===== src/rtl/sensor_seq_ctrl_if.sv =====
// sensor_seq_ctrl_if: phase handshake between the sequencer and the bus engine
interface sensor_seq_ctrl_if #(parameter int IW = 2);
  logic [4:0]    o_phase;
  logic          o_cmd_start;
  logic [IW-1:0] o_cfg_idx;
  logic          i_phase_done;
  logic          i_nack;
  logic          i_conf_mismatch;
  modport master(output o_phase, o_cmd_start, o_cfg_idx, input i_phase_done, i_nack, i_conf_mismatch);
  modport slave(input o_phase, o_cmd_start, o_cfg_idx, output i_phase_done, i_nack, i_conf_mismatch);
endinterface


===== src/rtl/sensor_seq_ctrl.sv =====
// sensor_seq_ctrl: address / configure-verify / read sequencer with retry limits and sticky fault
module sensor_seq_ctrl #(
  parameter int ACK_RETRIES = 10,
  parameter int CONF_RETRIES = 10,
  parameter int N_CONF = 4,
  localparam int CW = $clog2((ACK_RETRIES > CONF_RETRIES ? ACK_RETRIES : CONF_RETRIES) + 1),
  localparam int IW = N_CONF > 1 ? $clog2(N_CONF) : 1
) (
  input  logic                     i_clk,
  input  logic                     i_rst,
  input  logic                     i_start,
  input  logic                     i_abort,
  input  logic                     i_clear,
  sensor_seq_ctrl_if.master        bus,
  output logic                     o_sample_wr,
  output logic [1:0]               o_fault_code,
  output logic [3:0]               o_fault_phase,
  output logic [CW-1:0]            o_nack_cnt,
  output logic                     o_busy
);
  // one-hot encoding doubles as the registered o_phase value
  typedef enum logic [4:0] {
    IDLE      = 5'b00000,
    ADDR      = 5'b00001,
    CFG_WRITE = 5'b00010,
    CFG_READ  = 5'b00100,
    READING   = 5'b01000,
    FAULT     = 5'b10000
  } state_t;
  state_t state, state_n;
  logic [CW-1:0] conf_cnt, nack_n, conf_n, nack_inc, conf_inc;
  logic [IW-1:0] idx_n;
  logic [1:0] code_n;
  logic [3:0] fph_n;
  logic cmd_n, wr_n;
  assign nack_inc = o_nack_cnt + 1'b1;
  assign conf_inc = conf_cnt + 1'b1;
  assign bus.o_phase = state;
  assign o_busy = |state[3:0];
  always_ff @(posedge i_clk or posedge i_rst) begin
    if (i_rst) begin
      state <= IDLE;
      o_nack_cnt <= '0;
      conf_cnt <= '0;
      bus.o_cfg_idx <= '0;
      o_fault_code <= '0;
      o_fault_phase <= '0;
      bus.o_cmd_start <= 1'b0;
      o_sample_wr <= 1'b0;
    end else begin
      state <= state_n;
      o_nack_cnt <= nack_n;
      conf_cnt <= conf_n;
      bus.o_cfg_idx <= idx_n;
      o_fault_code <= code_n;
      o_fault_phase <= fph_n;
      bus.o_cmd_start <= cmd_n;
      o_sample_wr <= wr_n;
    end
  end
  always_comb begin
    state_n = state;
    nack_n = o_nack_cnt;
    conf_n = conf_cnt;
    idx_n = bus.o_cfg_idx;
    code_n = o_fault_code;
    fph_n = o_fault_phase;
    cmd_n = 1'b0;
    wr_n = 1'b0;
    if ((i_abort && state != IDLE) || (state == FAULT && i_clear) || (state == IDLE && i_start)) begin
      state_n = state == IDLE ? ADDR : IDLE;
      cmd_n = state == IDLE;
      nack_n = '0;
      conf_n = '0;
      idx_n = '0;
      code_n = '0;
      fph_n = '0;
    end else if (state != IDLE && state != FAULT && bus.i_phase_done) begin
      if (bus.i_nack) begin
        nack_n = nack_inc;
        if (nack_inc == CW'(ACK_RETRIES)) begin
          state_n = FAULT;
          code_n = state == READING ? 2'b11 : 2'b01;
          fph_n = state[3:0];
        end else
          cmd_n = 1'b1;
      end else begin
        nack_n = '0;
        cmd_n = 1'b1;
        case (state)
          ADDR:      state_n = CFG_WRITE;
          CFG_WRITE: state_n = CFG_READ;
          CFG_READ:
            if (bus.i_conf_mismatch) begin
              conf_n = conf_inc;
              if (conf_inc == CW'(CONF_RETRIES)) begin
                state_n = FAULT;
                code_n = 2'b10;
                fph_n = state[3:0];
                cmd_n = 1'b0;
              end else
                state_n = CFG_WRITE;
            end else begin
              conf_n = '0;
              state_n = bus.o_cfg_idx == IW'(N_CONF - 1) ? READING : CFG_WRITE;
              idx_n = bus.o_cfg_idx == IW'(N_CONF - 1) ? bus.o_cfg_idx : bus.o_cfg_idx + 1'b1;
            end
          default:   wr_n = 1'b1;
        endcase
      end
    end
  end
endmodule

===== src/flat_wrapper.sv =====
// flat-port wrapper written by rule: the top's interface ports become plain ports
module sensor_seq_ctrl_flat 
#(
  parameter int ACK_RETRIES = 10,
  parameter int CONF_RETRIES = 10,
  parameter int N_CONF = 4,
  localparam int CW = $clog2((ACK_RETRIES > CONF_RETRIES ? ACK_RETRIES : CONF_RETRIES) + 1),
  localparam int IW = N_CONF > 1 ? $clog2(N_CONF) : 1
)
  (i_clk, i_rst, i_start, i_abort, i_clear, o_sample_wr, o_fault_code, o_fault_phase, o_nack_cnt, o_busy, bus_o_phase, bus_o_cmd_start, bus_o_cfg_idx, bus_i_phase_done, bus_i_nack, bus_i_conf_mismatch);
  sensor_seq_ctrl_if bus_i ();
  input  logic i_clk;
  input  logic i_rst;
  input  logic i_start;
  input  logic i_abort;
  input  logic i_clear;
  output logic o_sample_wr;
  output logic [1:0] o_fault_code;
  output logic [3:0] o_fault_phase;
  output logic [CW-1:0] o_nack_cnt;
  output logic o_busy;
  output wire logic [$bits(bus_i.o_phase)-1:0] bus_o_phase;
  output wire logic [$bits(bus_i.o_cmd_start)-1:0] bus_o_cmd_start;
  output wire logic [$bits(bus_i.o_cfg_idx)-1:0] bus_o_cfg_idx;
  input wire logic [$bits(bus_i.i_phase_done)-1:0] bus_i_phase_done;
  input wire logic [$bits(bus_i.i_nack)-1:0] bus_i_nack;
  input wire logic [$bits(bus_i.i_conf_mismatch)-1:0] bus_i_conf_mismatch;
  assign bus_o_phase = bus_i.o_phase;
  assign bus_o_cmd_start = bus_i.o_cmd_start;
  assign bus_o_cfg_idx = bus_i.o_cfg_idx;
  assign bus_i.i_phase_done = bus_i_phase_done;
  assign bus_i.i_nack = bus_i_nack;
  assign bus_i.i_conf_mismatch = bus_i_conf_mismatch;
  sensor_seq_ctrl #(.ACK_RETRIES(ACK_RETRIES), .CONF_RETRIES(CONF_RETRIES), .N_CONF(N_CONF)) u_core (.i_clk(i_clk), .i_rst(i_rst), .i_start(i_start), .i_abort(i_abort), .i_clear(i_clear), .bus(bus_i), .o_sample_wr(o_sample_wr), .o_fault_code(o_fault_code), .o_fault_phase(o_fault_phase), .o_nack_cnt(o_nack_cnt), .o_busy(o_busy));
endmodule

===== config.mk =====
export PLATFORM = asap7
export DESIGN_NAME = sensor_seq_ctrl_flat
export DESIGN_NICKNAME = d
export VERILOG_FILES = /design/src/rtl/sensor_seq_ctrl_if.sv /design/src/rtl/sensor_seq_ctrl.sv /design/src/flat_wrapper.sv
export SDC_FILE = /design/constraint.sdc
export NUM_CORES = 1
export LEC_CHECK = 0
export BUFFER_PORTS_ARGS = -buffer_cell BUFx4_ASAP7_75t_R
export CORE_UTILIZATION = 30
export CORNER = WC
export CTS_BUF_LIST = BUFx8_ASAP7_75t_R
export DETAILED_ROUTE_END_ITERATION = 16
export GPL_TIMING_DRIVEN = 0
export REMOVE_ABC_BUFFERS = 1
export SLEW_MARGIN = 40
export SYNTH_ARGS = -nofsm -noshare
export SYNTH_HDL_FRONTEND = slang
export SYNTH_SLANG_ARGS = --single-unit

===== constraint.sdc =====
# times in ps, capacitances in fF
create_clock -name i_clk -period 730 [get_ports i_clk]
set_input_delay 109.5 -clock i_clk [delete_from_list [all_inputs] [get_ports i_clk]]
set_output_delay 109.5 -clock i_clk [all_outputs]
set_load 1 [all_outputs]

Word-level counts from Yosys, hierarchy flattened
Cells that the tools add are included.
Word-level totals
  flip-flop bits (word level): 23
  latch bits: 0
  RAM bits: 0
  bits in read-only memories: 0
  bits of input ports: 8
  output and inout port bits: 20
  word-level logic and storage cells: 94
  memories: 0
Cells by class
  add/sub/neg operators: 3
  multipliers: 0
  div/mod/pow operators: 0
  order comparisons: 0
  equality and inequality tests: 13
  shift-type cells: 0
  multiplexer cells: 49
  bitwise gates (word level): 0
  reductions and logical operators: 21
Operators with widths (count)
  4-bit 2-to-1 mux: 16
  5-bit 2-to-1 mux: 6
  2-bit 2-to-1 mux: 14
  5-bit one-hot mux with 3 select lines: 1
  1-bit 2-to-1 mux: 12
  5-bit AND reduction: 2
  5-bit nonzero test: 2
  3-bit nonzero test: 3
  4-bit by 1-bit adder with 4-bit output (second input constant): 2
  4-bit equality test (second input constant): 2
  2-bit by 1-bit inequality test with 1-bit output (second input constant): 3
  3-bit AND reduction: 2
  5-bit by 1-bit equality test with 1-bit output (second input constant): 1
  5-bit by 2-bit equality test with 1-bit output (second input constant): 1
  5-bit by 3-bit equality test with 1-bit output (second input constant): 1
  5-bit by 4-bit equality test with 1-bit output (second input constant): 1
  5-bit equality test (second input constant): 1
  1-bit logical AND: 5
  5-bit zero test: 1
  5-bit inequality test (second input constant): 1
  2-bit nonzero test: 2
  4-bit OR reduction: 1
  3-bit by 1-bit inequality test with 1-bit output (second input constant): 1
  3-bit OR reduction: 1
  3 further kinds: 4

Depth between registers and ports, before layout
Gate-level depths: netlist (run 1).
  depth in word-level cells: 8
  mapped depth: 7
  depth with buffers taken out: 5

Worst setup path before layout (run 1)
OpenSTA, ideal clock, no wires.
  path kind: input to register
  start: in bus_i_nack
  end: reg u_core.o_fault_phase[0]
  library setup time: 40.2 ps
  data arrival time: 371.3 ps
  required time: 689.8 ps
  setup slack: 318.4 ps
  stages: 7
  buffers on the path: 2
  cell sequence: BUFx3 -> NAND2x1 -> OR4x1 -> OA21x2 -> OR3x1 -> BUFx6f -> OAI22x1
On the way
  cells in the longest elaborated chain, start to end: 3
  elaborated cells between the ends (all ways): 8
  classes of those cells: eq/ne: 1; mux: 3; reduce/logical: 4
Ends and longest elaborated chain
  start: declaration: line flat_wrapper.sv:26  | input wire logic [$bits(bus_i.i_nack)-1:0] bus_i_nack;
  4-bit 2-to-1 mux: line sensor_seq_ctrl.sv:79  | if (bus.i_nack) begin
  4-bit 2-to-1 mux: line sensor_seq_ctrl.sv:78  | end else if (state != IDLE && state != FAULT && bus.i_phase_done) begin
  4-bit 2-to-1 mux: line sensor_seq_ctrl.sv:70  | if ((i_abort && state != IDLE) || (state == FAULT && i_clear) || (state == IDLE && i_start)) begin
  end signal: assignment: line sensor_seq_ctrl.sv:56  | o_fault_phase <= fph_n;
  end: declaration: line sensor_seq_ctrl.sv:17  | output logic [3:0] o_fault_phase,
Several ways; a longest one is shown, not always the timed one. The select of a mux whose other input is x is not followed.
A chain may end at the register's enable or synchronous reset.

Worst setup path in the final report (run 1)
  start: reg u_core.state[0], in the netlist u_core.bus.o_phase[0]
  end: reg u_core.state[0], in the netlist u_core.bus.o_phase[0]
On the way
  cells in the longest elaborated chain, start to end: 6
  elaborated cells between the ends (all ways): 23
  classes of those cells: eq/ne: 6; mux: 5; reduce/logical: 12
Ends and longest elaborated chain
  start: declaration: line sensor_seq_ctrl.sv:30  | state_t state, state_n;
  start signal: assignment: line sensor_seq_ctrl.sv:51  | state <= state_n;
  5-bit equality test / 5-bit nonzero test (equally long branches): line sensor_seq_ctrl.sv:70, sensor_seq_ctrl.sv:78
  1-bit logical AND: line sensor_seq_ctrl.sv:70
  1-bit logical OR (2 in series): line sensor_seq_ctrl.sv:70
  3-bit by 1-bit inequality test with 1-bit output (no line), or another cell as far along
  3-bit AND reduction (no line)
Several ways; a longest one is shown, not always the timed one. The select of a mux whose other input is x is not followed.

==> results of run 1 <==
area by class of cell:
class	instances	area (um^2)	area share [%]
clock buffer	3	0.525	2.05
clock inverter	1	0.0437	0.171
inverter	31	1.40	5.48
multi-input combinational	85	9.36	36.6
sequential	23	8.72	34.1
tap	60	1.75	6.85
tie	23	1.01	3.94
timing repair buffer	27	2.76	10.8
flip-flops by register name, indices dropped and copies added (netlist names):
| name | flops |
|---|---|
| u_core.bus.o_cmd_start | 1 |
| u_core.o_fault_code | 2 |
| u_core.o_fault_phase | 4 |
| u_core.o_sample_wr | 1 |
| u_core.conf_cnt | 4 |
| u_core.bus.o_cfg_idx | 2 |
| u_core.bus.o_phase | 5 |
| u_core.o_nack_cnt | 4 |
report_power, final:
group          leakage (nW)  switching (W)  internal, W  total (W)
clock network          10.3     0.00000889    0.0000112  0.0000201
registers              42.6     0.00000529    0.0000211  0.0000265
logic                   242      0.0000235    0.0000183  0.0000421
layout by cell type, fill, tap and decap left out, drive strengths merged, types with 6 or more instances in the layout:
cell,synthesis,final
INV,31,32
BUF,13,30
DFFASRHQN,23,23
TIEHI,1,23
AO21,9,9
OA21,8,8
OR4,8,8
OAI21,7,7
OAI22,6,6
OR3,6,6
AND3,6,6
worst reg2reg max path: cells and delay by family (launching register included):
| kind | cells | stage delay, ps |
|---|---|---|
| AND/OR/NAND/NOR | 1 | 92 |
| AO/OA/AOI/OAI | 3 | 187 |
| flip-flops | 1 | 153 |
| buffers and inverters | 1 | 22 |
worst paths after layout:
| check | start | end | slack [ps] | depth (start not counted) |
|---|---|---|---|---|
| setup reg to reg | u_core.bus.o_phase[0] | u_core.bus.o_phase[0] | 241 | 5 |
| hold reg to reg | u_core.o_fault_phase[1] | u_core.o_fault_phase[1] | 85 | 1 |
| setup / recovery | u_core.bus.o_phase[0] | u_core.bus.o_phase[0] | 241 | 5 |
| max in group asynchronous | i_rst | u_core.o_nack_cnt[1] | 605 | 2 |
| hold / removal | u_core.o_fault_phase[1] | u_core.o_fault_phase[1] | 85 | 1 |
| min in group asynchronous | i_rst | u_core.conf_cnt[0] | 93 | 2 |
stage by stage:
step | total power (W) | cells
3_3_place_gp | 0.0000694 | 249
6_report | 0.0000886 | 253
3_5_place_dp | 0.0000694 | 249
4_1_cts | 0.0000895 | 253
2_1_floorplan | 0.0000574 | 162
5_1_grt | 0.0000929 | 253
metal layers:
metal	vias to the layer above	GRT usage, %	wire [um]
M1	574	-	-
M2	817	10.0	155
M3	69	8.98	189
M4	18	1.63	28
M5	0	1.84	14
M6	0	0	0
M7	-	0	0
logic make-up after synthesis:
family | count (synthesis) | share of synthesized area (%)
AO/OA/AOI/OAI | 42 | 23.2
XOR/XNOR | 2 | 1.59
buffers and inverters | 44 | 14.3
flip-flops | 23 | 41.2
other | 1 | 0.207
AND/OR/NAND/NOR | 41 | 19.5
==> flow_summary.yaml, run 1 <==
yosys:
  yosysTopAreaCellShare_pct: 41.2
  ys_seq_area_share_pct: 41.2
  synth_area_leaders: "DFFASRHQNx1 (41%), INVx1 (6.0%), BUFx6f (4.1%)"
  netlist_instances: 153
  yosysTopAreaCell: "DFFASRHQNx1"
  ys.flop_type: "DFFASRHQNx1"
  ys_types: 34
  async_flop_share_pct: 100
  syn_avg_cell_area_um2: 0.138
  synth_seq_cells: 23
  synth_common_cells: "INVx1 (29), DFFASRHQNx1 (23), AO21x1 (9), OA21x2 (8)"
  syn_area_um2: 21.2
  post-synth-top-count-cell: "INVx1"
  yosys_warnings: 1
worst_setup_path:
  slowest_delay_ps: 153
  critPathRequiredTime_ps: 759
  crit_type: "flop to flop"
  arrival_ps: 518
  cp_max_fo: 13
  cp.buffers_inverters: 1
  crit_path_frequent_cell: "OAI22x1"
  cpMaxStageDelayCell: "DFFASRHQNx1"
  crit_path_cell_trace: "AND5x1 -> INVx2 -> OAI22x1 -> OAI21x1 -> OAI22x1"
  end_kind: "flop"
  start_kind: "flop"
  cp_top_family: "compound AO/OA/AOI/OAI gates"
drt:
  routedWlPerCell_um: 1.53
  drcViolationCount: 0
  dr.pass1.iters: 3
  vias_per_cell: 5.84
  via_count: 1478
  drt-initial-drc-count: 18
  finalWirelength_um: 387
  ant_nets: 0
global_route:
  grt_max_degree: 24
  grt_overflow_total: 0
  grtUsageTotal_pct: 4.60
  grt_pass1_wl_um: 655
  first_global_vias: 1403
timing:
  hold_viol_final: 0
  worst_pin_slew_ps: 164
  setup_slack_ps: 241
  setup_violations: 0
  tns_ps: 0
  max_freq_mhz: 2050
  holdWs_ps: 84.8
  period_share_pct: 66.9
  period_minus_slack_ps: 489
  slew-limit-headroom_pct: 48.9
  clock_skew_ps: 2.95
  drv_slew: 0
  rsz0062_at_grt: "no"
floorplan:
  core_um2: 67.8
  fp.dieH_um: 10.4
  io_pins: 28
  die_w_um: 10.4
  start_util_pct: 31.2
  die-area_um2: 108
  placementRows: 30
clocking:
  cts_tree: "done"
  clk_path_buf_depth: 2
  post_cts_resized: 0
  clk_pin_slew_ps: 24
  root_buffer: "BUFx8"
  htree_num_levels: 1
  cts_setup_buffers: 0
  holdBufCountCts: 0
  cts.sink_count: 23
  clkLatencyLatePin_ps: 64
  numCtsBuffers: 3
place:
  post-place-ws_ps: 238
  dp_hpwl_um: 299
  place.gp.congestion: 0.522
  io_buffer_count: 27
  dpl-instance-area_um2: 25.0
flow_run:
  maxCapViolCount: 0
power:
  p_leak_nw: 294
  pwr_density_cell_nw_per_um2: 3470
  irDropWorstVdd_mv: 1.19
layout:
  nNetsFinal: 202
  final_cell_area_um2: 25.6
  diodes: 0
  area_growth_pct: 20.8
  num-fill-cells: 374
  drive_above_1_share_pct: 28.0
  utilization_pct: 37.7
min_path:
  hp-class: "flop to flop"
run_status:
  run_status: "completed"
No activity file was read; power rests on OpenSTA's default activity.
==> run 2, diff against run 1 <==
clock period = 470 ps   (was 730 ps; I/O delays follow)
==> run 2 against run 1 <==
Non-clock buffer count is 10 higher. Routed wire length is 2.3% higher. Sequential power is 38% higher. Count of clock-buffer cells in the layout stayed put. Highest routed layer unchanged. Worst hold slack worse by 36 ps. Via count is 4.4% higher. Core utilization is 1.3 points higher. Die area stayed put. Cell count is 4.0% higher.
==> flow_summary.yaml, run 2 (synthesis results as in run 1) <==
drt:
  wl_m2_um: 160
  via_count: 1543
  dr.pass1.iters: 3
  vias_per_cell: 5.87
  dr_wl_m4_um: 29
  wl_m3_um: 192
  drt-initial-drc-count: 33
  finalWirelength_um: 396
  drcViolationCount: 0
  ant_nets: 0
  routedWlPerCell_um: 1.51
worst_setup_path:
  crit_type: "flop to flop"
  crit_path_cell_trace: "NAND3x2 -> OR4x1 -> OA21x2 -> OR3x1 -> OAI22x1"
  cp_max_fo: 7
  start_kind: "flop"
  setup.worst_path.end: "u_core.o_fault_phase[3]"
  reg2reg_to: "u_core.o_fault_phase[3]"
  ff2ff_path_depth: 5
  arrival_ps: 476
  cpMaxStageDelayCell: "DFFASRHQNx1"
  end_kind: "flop"
  slowest_delay_ps: 137
  r2r-start: "u_core.bus.o_phase[3]"
  critPathRequiredTime_ps: 502
  reg2reg_slack_ps: 26
  startpoint: "u_core.bus.o_phase[3]"
min_path:
  hp-class: "input pin to flop"
clocking:
  post_cts_resized: 0
  htree_num_levels: 1
  clkLatencyLatePin_ps: 64
  cts_tree: "done"
  root_buffer: "BUFx8"
  numCtsBuffers: 3
  clk_path_buf_depth: 2
  holdBufCountCts: 0
  cts.sink_count: 23
  clk_pin_slew_ps: 24
power:
  pwr_density_cell_nw_per_um2: 5590
  p_int_w: 0.0000862
  p_leak_nw: 311
  clkPwrFrac_pct: 21.1
  switching_share_pct: 41.5
  p_seq_share_pct: 24.8
  irDropWorstVdd_mv: 2.01
  switchingPower_w: 0.0000614
  combinationalPowerShare_pct: 54.1
timing:
  drv_slew: 0
  rsz0062_at_grt: "no"
  period_share_pct: 94.5
  clock_skew_ps: 3.01
  period_minus_slack_ps: 444
  setup_violations: 0
  hold_viol_final: 0
  tns_ps: 0
  worst_pin_slew_ps: 153
  setup_slack_ps: 25.6
  max_freq_mhz: 2250
  slew-limit-headroom_pct: 52.3
place:
  dp_hpwl_um: 299
  io_buffer_count: 27
  place.gp.congestion: 0.522
  post-place-ws_ps: -21.9
layout:
  nNetsFinal: 212
  drive_above_1_share_pct: 31.5
  area_growth_pct: 25.0
  largest_reg_flops: 5
  num-fill-cells: 376
  layout_common_cells: "INVx1 (29), BUFx4 (27), DFFASRHQNx1 (23), TIEHIx1 (23), AO21x1 (9)"
  diodes: 0
  layout_commonest_cell: "INVx1"
floorplan:
  io_pins: 28
  start_util_pct: 31.2
  fp.dieH_um: 10.4
  placementRows: 30
  die_w_um: 10.4
  die-area_um2: 108
  core_um2: 67.8
global_route:
  first_global_vias: 1420
  grt_max_degree: 24
  grt_pass1_wl_um: 668
  grtUsageTotal_pct: 4.69
  grt_overflow_total: 0
flow_run:
  maxCapViolCount: 0
run_status:
  run_status: "completed"
run 2: cell count changes in the layout (fill, tap and decap cells not counted), sizes merged:
cell	delta
BUF	+10
run 2: per-layer routing:
metal | track usage, % | share of wire [%] | vias up
M4 | 1.70 | 7.3 | 16
M5 | 1.84 | 3.5 | 0
M7 | 0 | 0 | -
M6 | 0 | 0 | 0
M3 | 9.18 | 48 | 68
M1 | - | - | 594
M2 | 10.2 | 40 | 865
run 2: worst max-delay path, delay by kind of cell, from the launching register on:
kind	cells	cell delay, ps
and+or+nand+nor	3	188
DFF	1	137
AOI/OAI and AO/OA	2	85
run 2: worst min-delay path by stage:
stage,from,slack (ps),depth (start not counted),endpoint
final,i_start,49,3,u_core.bus.o_phase[0]
after global routing,i_start,49,3,u_core.bus.o_phase[0]
after CTS,i_start,48,3,u_core.bus.o_phase[0]
after detailed placement,u_core.o_fault_phase[0],85,1,u_core.o_fault_phase[0]
after global placement,u_core.o_fault_phase[0],85,1,u_core.o_fault_phase[0]
after floorplan,i_start,74,2,u_core.bus.o_phase[0]
run 2: power by group through the flow:
stage	registers (W)	clock network, W	logic, W
floorplan	0.0000404	0	0.0000487
global placement	0.0000418	0	0.0000659
detailed placement	0.0000418	0	0.0000658
CTS	0.0000384	0.0000317	0.0000731
global route	0.0000369	0.0000334	0.0000845
finish	0.0000366	0.0000312	0.0000801
run 2: layout make-up:
cell class | instances | area (um^2) | share of cell area [%]
clock buffer | 3 | 0.525 | 1.98
clock inverter | 1 | 0.0437 | 0.165
inverter | 31 | 1.40 | 5.29
multi-input combinational | 85 | 9.36 | 35.4
sequential | 23 | 8.72 | 33.0
tap | 60 | 1.75 | 6.62
tie | 23 | 1.01 | 3.80
timing repair buffer | 37 | 3.65 | 13.8
run 2: stage by stage:
| step | instance area, um^2 | util, % | total power [W] | hold slack (ps) | std cells |
|---|---|---|---|---|---|
| 2_1_floorplan | 20.5 | - | 0.0000891 | 74.0 | 162 |
| 3_3_place_gp | 25.0 | 36.8 | 0.000108 | 84.7 | 249 |
| 3_5_place_dp | 25.0 | 36.9 | 0.000108 | 85.2 | 249 |
| 4_1_cts | 26.1 | 38.5 | 0.000143 | 48.4 | 259 |
| 5_1_grt | 26.4 | 39.0 | 0.000155 | 49.3 | 263 |
| 6_report | 26.4 | 39.0 | 0.000148 | 48.6 | 263 |
run 2: what timing repair did:
item                                    in CTS  in global routing
hold endpoints to repair                     0                  0
setup buffers                                6                  4
endpoints found under the setup margin       9                  9
pin swaps                                    0                  1
==> run 3, diff against run 2 <==
CORE_ASPECT_RATIO = 0.7   (was not set)
REMOVE_ABC_BUFFERS = not set   (was 1)
==> run 3 against run 2 <==
Power grew 2.8%. Clock skew grew 0.33 ps. Via count grew 3.1%. Clock power is essentially flat. Register-to-register slack gained 17 ps.
==> flow_summary.yaml, run 3 (synthesis results as in run 1) <==
power:
  irDropWorstVdd_mv: 1.56
  p_leak_nw: 336
  finalPower_w: 0.000152
  pwr_density_cell_nw_per_um2: 5670
drt:
  drcViolationCount: 0
  finalWirelength_um: 435
  via_count: 1591
  dr.pass1.iters: 4
  drt-initial-drc-count: 31
  vias_per_cell: 6.24
  routedWlPerCell_um: 1.71
  ant_nets: 0
worst_setup_path:
  crit_path_cell_trace: "BUFx12f -> NAND3x2 -> OR4x1 -> OA21x2 -> OR3x1 -> BUFx6f -> OAI22x1"
  cp.buffers_inverters: 2
  crit_type: "flop to flop"
  critPathRequiredTime_ps: 502
  end_kind: "flop"
  start_kind: "flop"
  arrival_ps: 460
  cp_top_family: "simple AND/OR/NAND/NOR gates"
  slowest_delay_ps: 98
  cpMaxStageDelayCell: "DFFASRHQNx1"
  cp_max_fo: 9
clocking:
  clk_pin_slew_ps: 25
  post_cts_resized: 0
  cts_tree: "done"
  numCtsBuffers: 3
  root_buffer: "BUFx8"
  holdBufCountCts: 0
  clkLatencyLatePin_ps: 65
  htree_num_levels: 1
  cts.sink_count: 23
  clk_path_buf_depth: 2
  cts_setup_buffers: 0
place:
  io_buffer_count: 26
  dp_hpwl_um: 330
  dpl.cell_count: 251
  place.gp.congestion: 0.523
timing:
  holdWs_ps: 45.1
  clock_skew_ps: 3.35
  rsz0062_at_grt: "no"
  worst_pin_slew_ps: 158
  hold_viol_final: 0
  slew-limit-headroom_pct: 50.6
  drv_slew: 0
  max_freq_mhz: 2340
  period_minus_slack_ps: 428
  tns_ps: 0
  period_share_pct: 91.0
  setup_violations: 0
floorplan:
  placementRows: 25
  core_um2: 67.4
  fp.dieH_um: 9.03
  start_util_pct: 31.4
  die_w_um: 12.0
  die-area_um2: 109
  io_pins: 28
global_route:
  grtUsageTotal_pct: 5.07
  grt_pass1_wl_um: 694
  grt_overflow_total: 0
  first_global_vias: 1434
  grt_max_degree: 24
layout:
  nNetsFinal: 214
  register_area_um2: 8.72
  diodes: 0
  num-fill-cells: 369
  layout_common_cells: "INVx1 (29), BUFx4 (26), DFFASRHQNx1 (23), TIEHIx1 (23), AO21x1 (9)"
  area_growth_pct: 26.7
  multiInputGateArea_um2: 9.36
  utilization_pct: 39.8
  fin_cells: 255
  layout_commonest_cell: "INVx1"
  largest_reg_flops: 5
  drive_above_1_share_pct: 32.2
run_status:
  run_status: "completed"
min_path:
  hp-class: "input pin to flop"
flow_run:
  maxCapViolCount: 0
-- run 3: layer usage --
metal  part of all wire, %  routed length (um)  vias up  GRT usage, %
M6                       0                   0        0             0
M2                      44                 193      872          12.6
M5                     2.8                  12        0          1.24
M3                      44                 192       97          8.93
M1                       -                   -      599             -
M7                       0                   0        -             0
M4                     8.5                  37       23          1.92
-- run 3: area by class of cell --
class                   instances  area share [%]
repair buffers                 26            9.90
clock buffers                   3            1.96
clock inverters                 1           0.163
tie cells                      23            3.75
flip-flops and latches         23            32.5
inverters                      31            5.22
well taps                      50            5.44
multi-input cells              85            34.9
plain buffers                  13            6.14
-- run 3: power breakdown --
part           internal, W  switching (W)  total [W]
Clock            0.0000173      0.0000141  0.0000314
Combinational    0.0000388      0.0000460  0.0000851
Sequential       0.0000328     0.00000264  0.0000355
-- run 3: worst paths after layout --
path | from | endpoint | slack (ps) | depth (start not counted)
max | u_core.bus.o_phase[0] | u_core.o_fault_phase[0] | 42 | 7
min reg2reg | u_core.o_fault_phase[3] | u_core.o_fault_phase[3] | 83 | 1
max reg2reg | u_core.bus.o_phase[0] | u_core.o_fault_phase[0] | 42 | 7
min in group asynchronous | i_rst | u_core.o_nack_cnt[2] | 54 | 2
min | i_start | u_core.bus.o_phase[0] | 45 | 3
max in group asynchronous | i_rst | u_core.bus.o_phase[2] | 381 | 2
-- run 3: through the flow --
step	area (um^2)	worst slack (ps)
final	26.8	42.4
after global placement	26.2	47.7
after global routing	26.8	34.2
after floorplan	22.1	65.9
after detailed placement	26.2	49.2
after CTS	26.8	47.6
-- run 3: tightest hold or removal path: cells and delay by family --
family	cells	cell delay, ps
buf+inv	2	52
compound gates	1	12
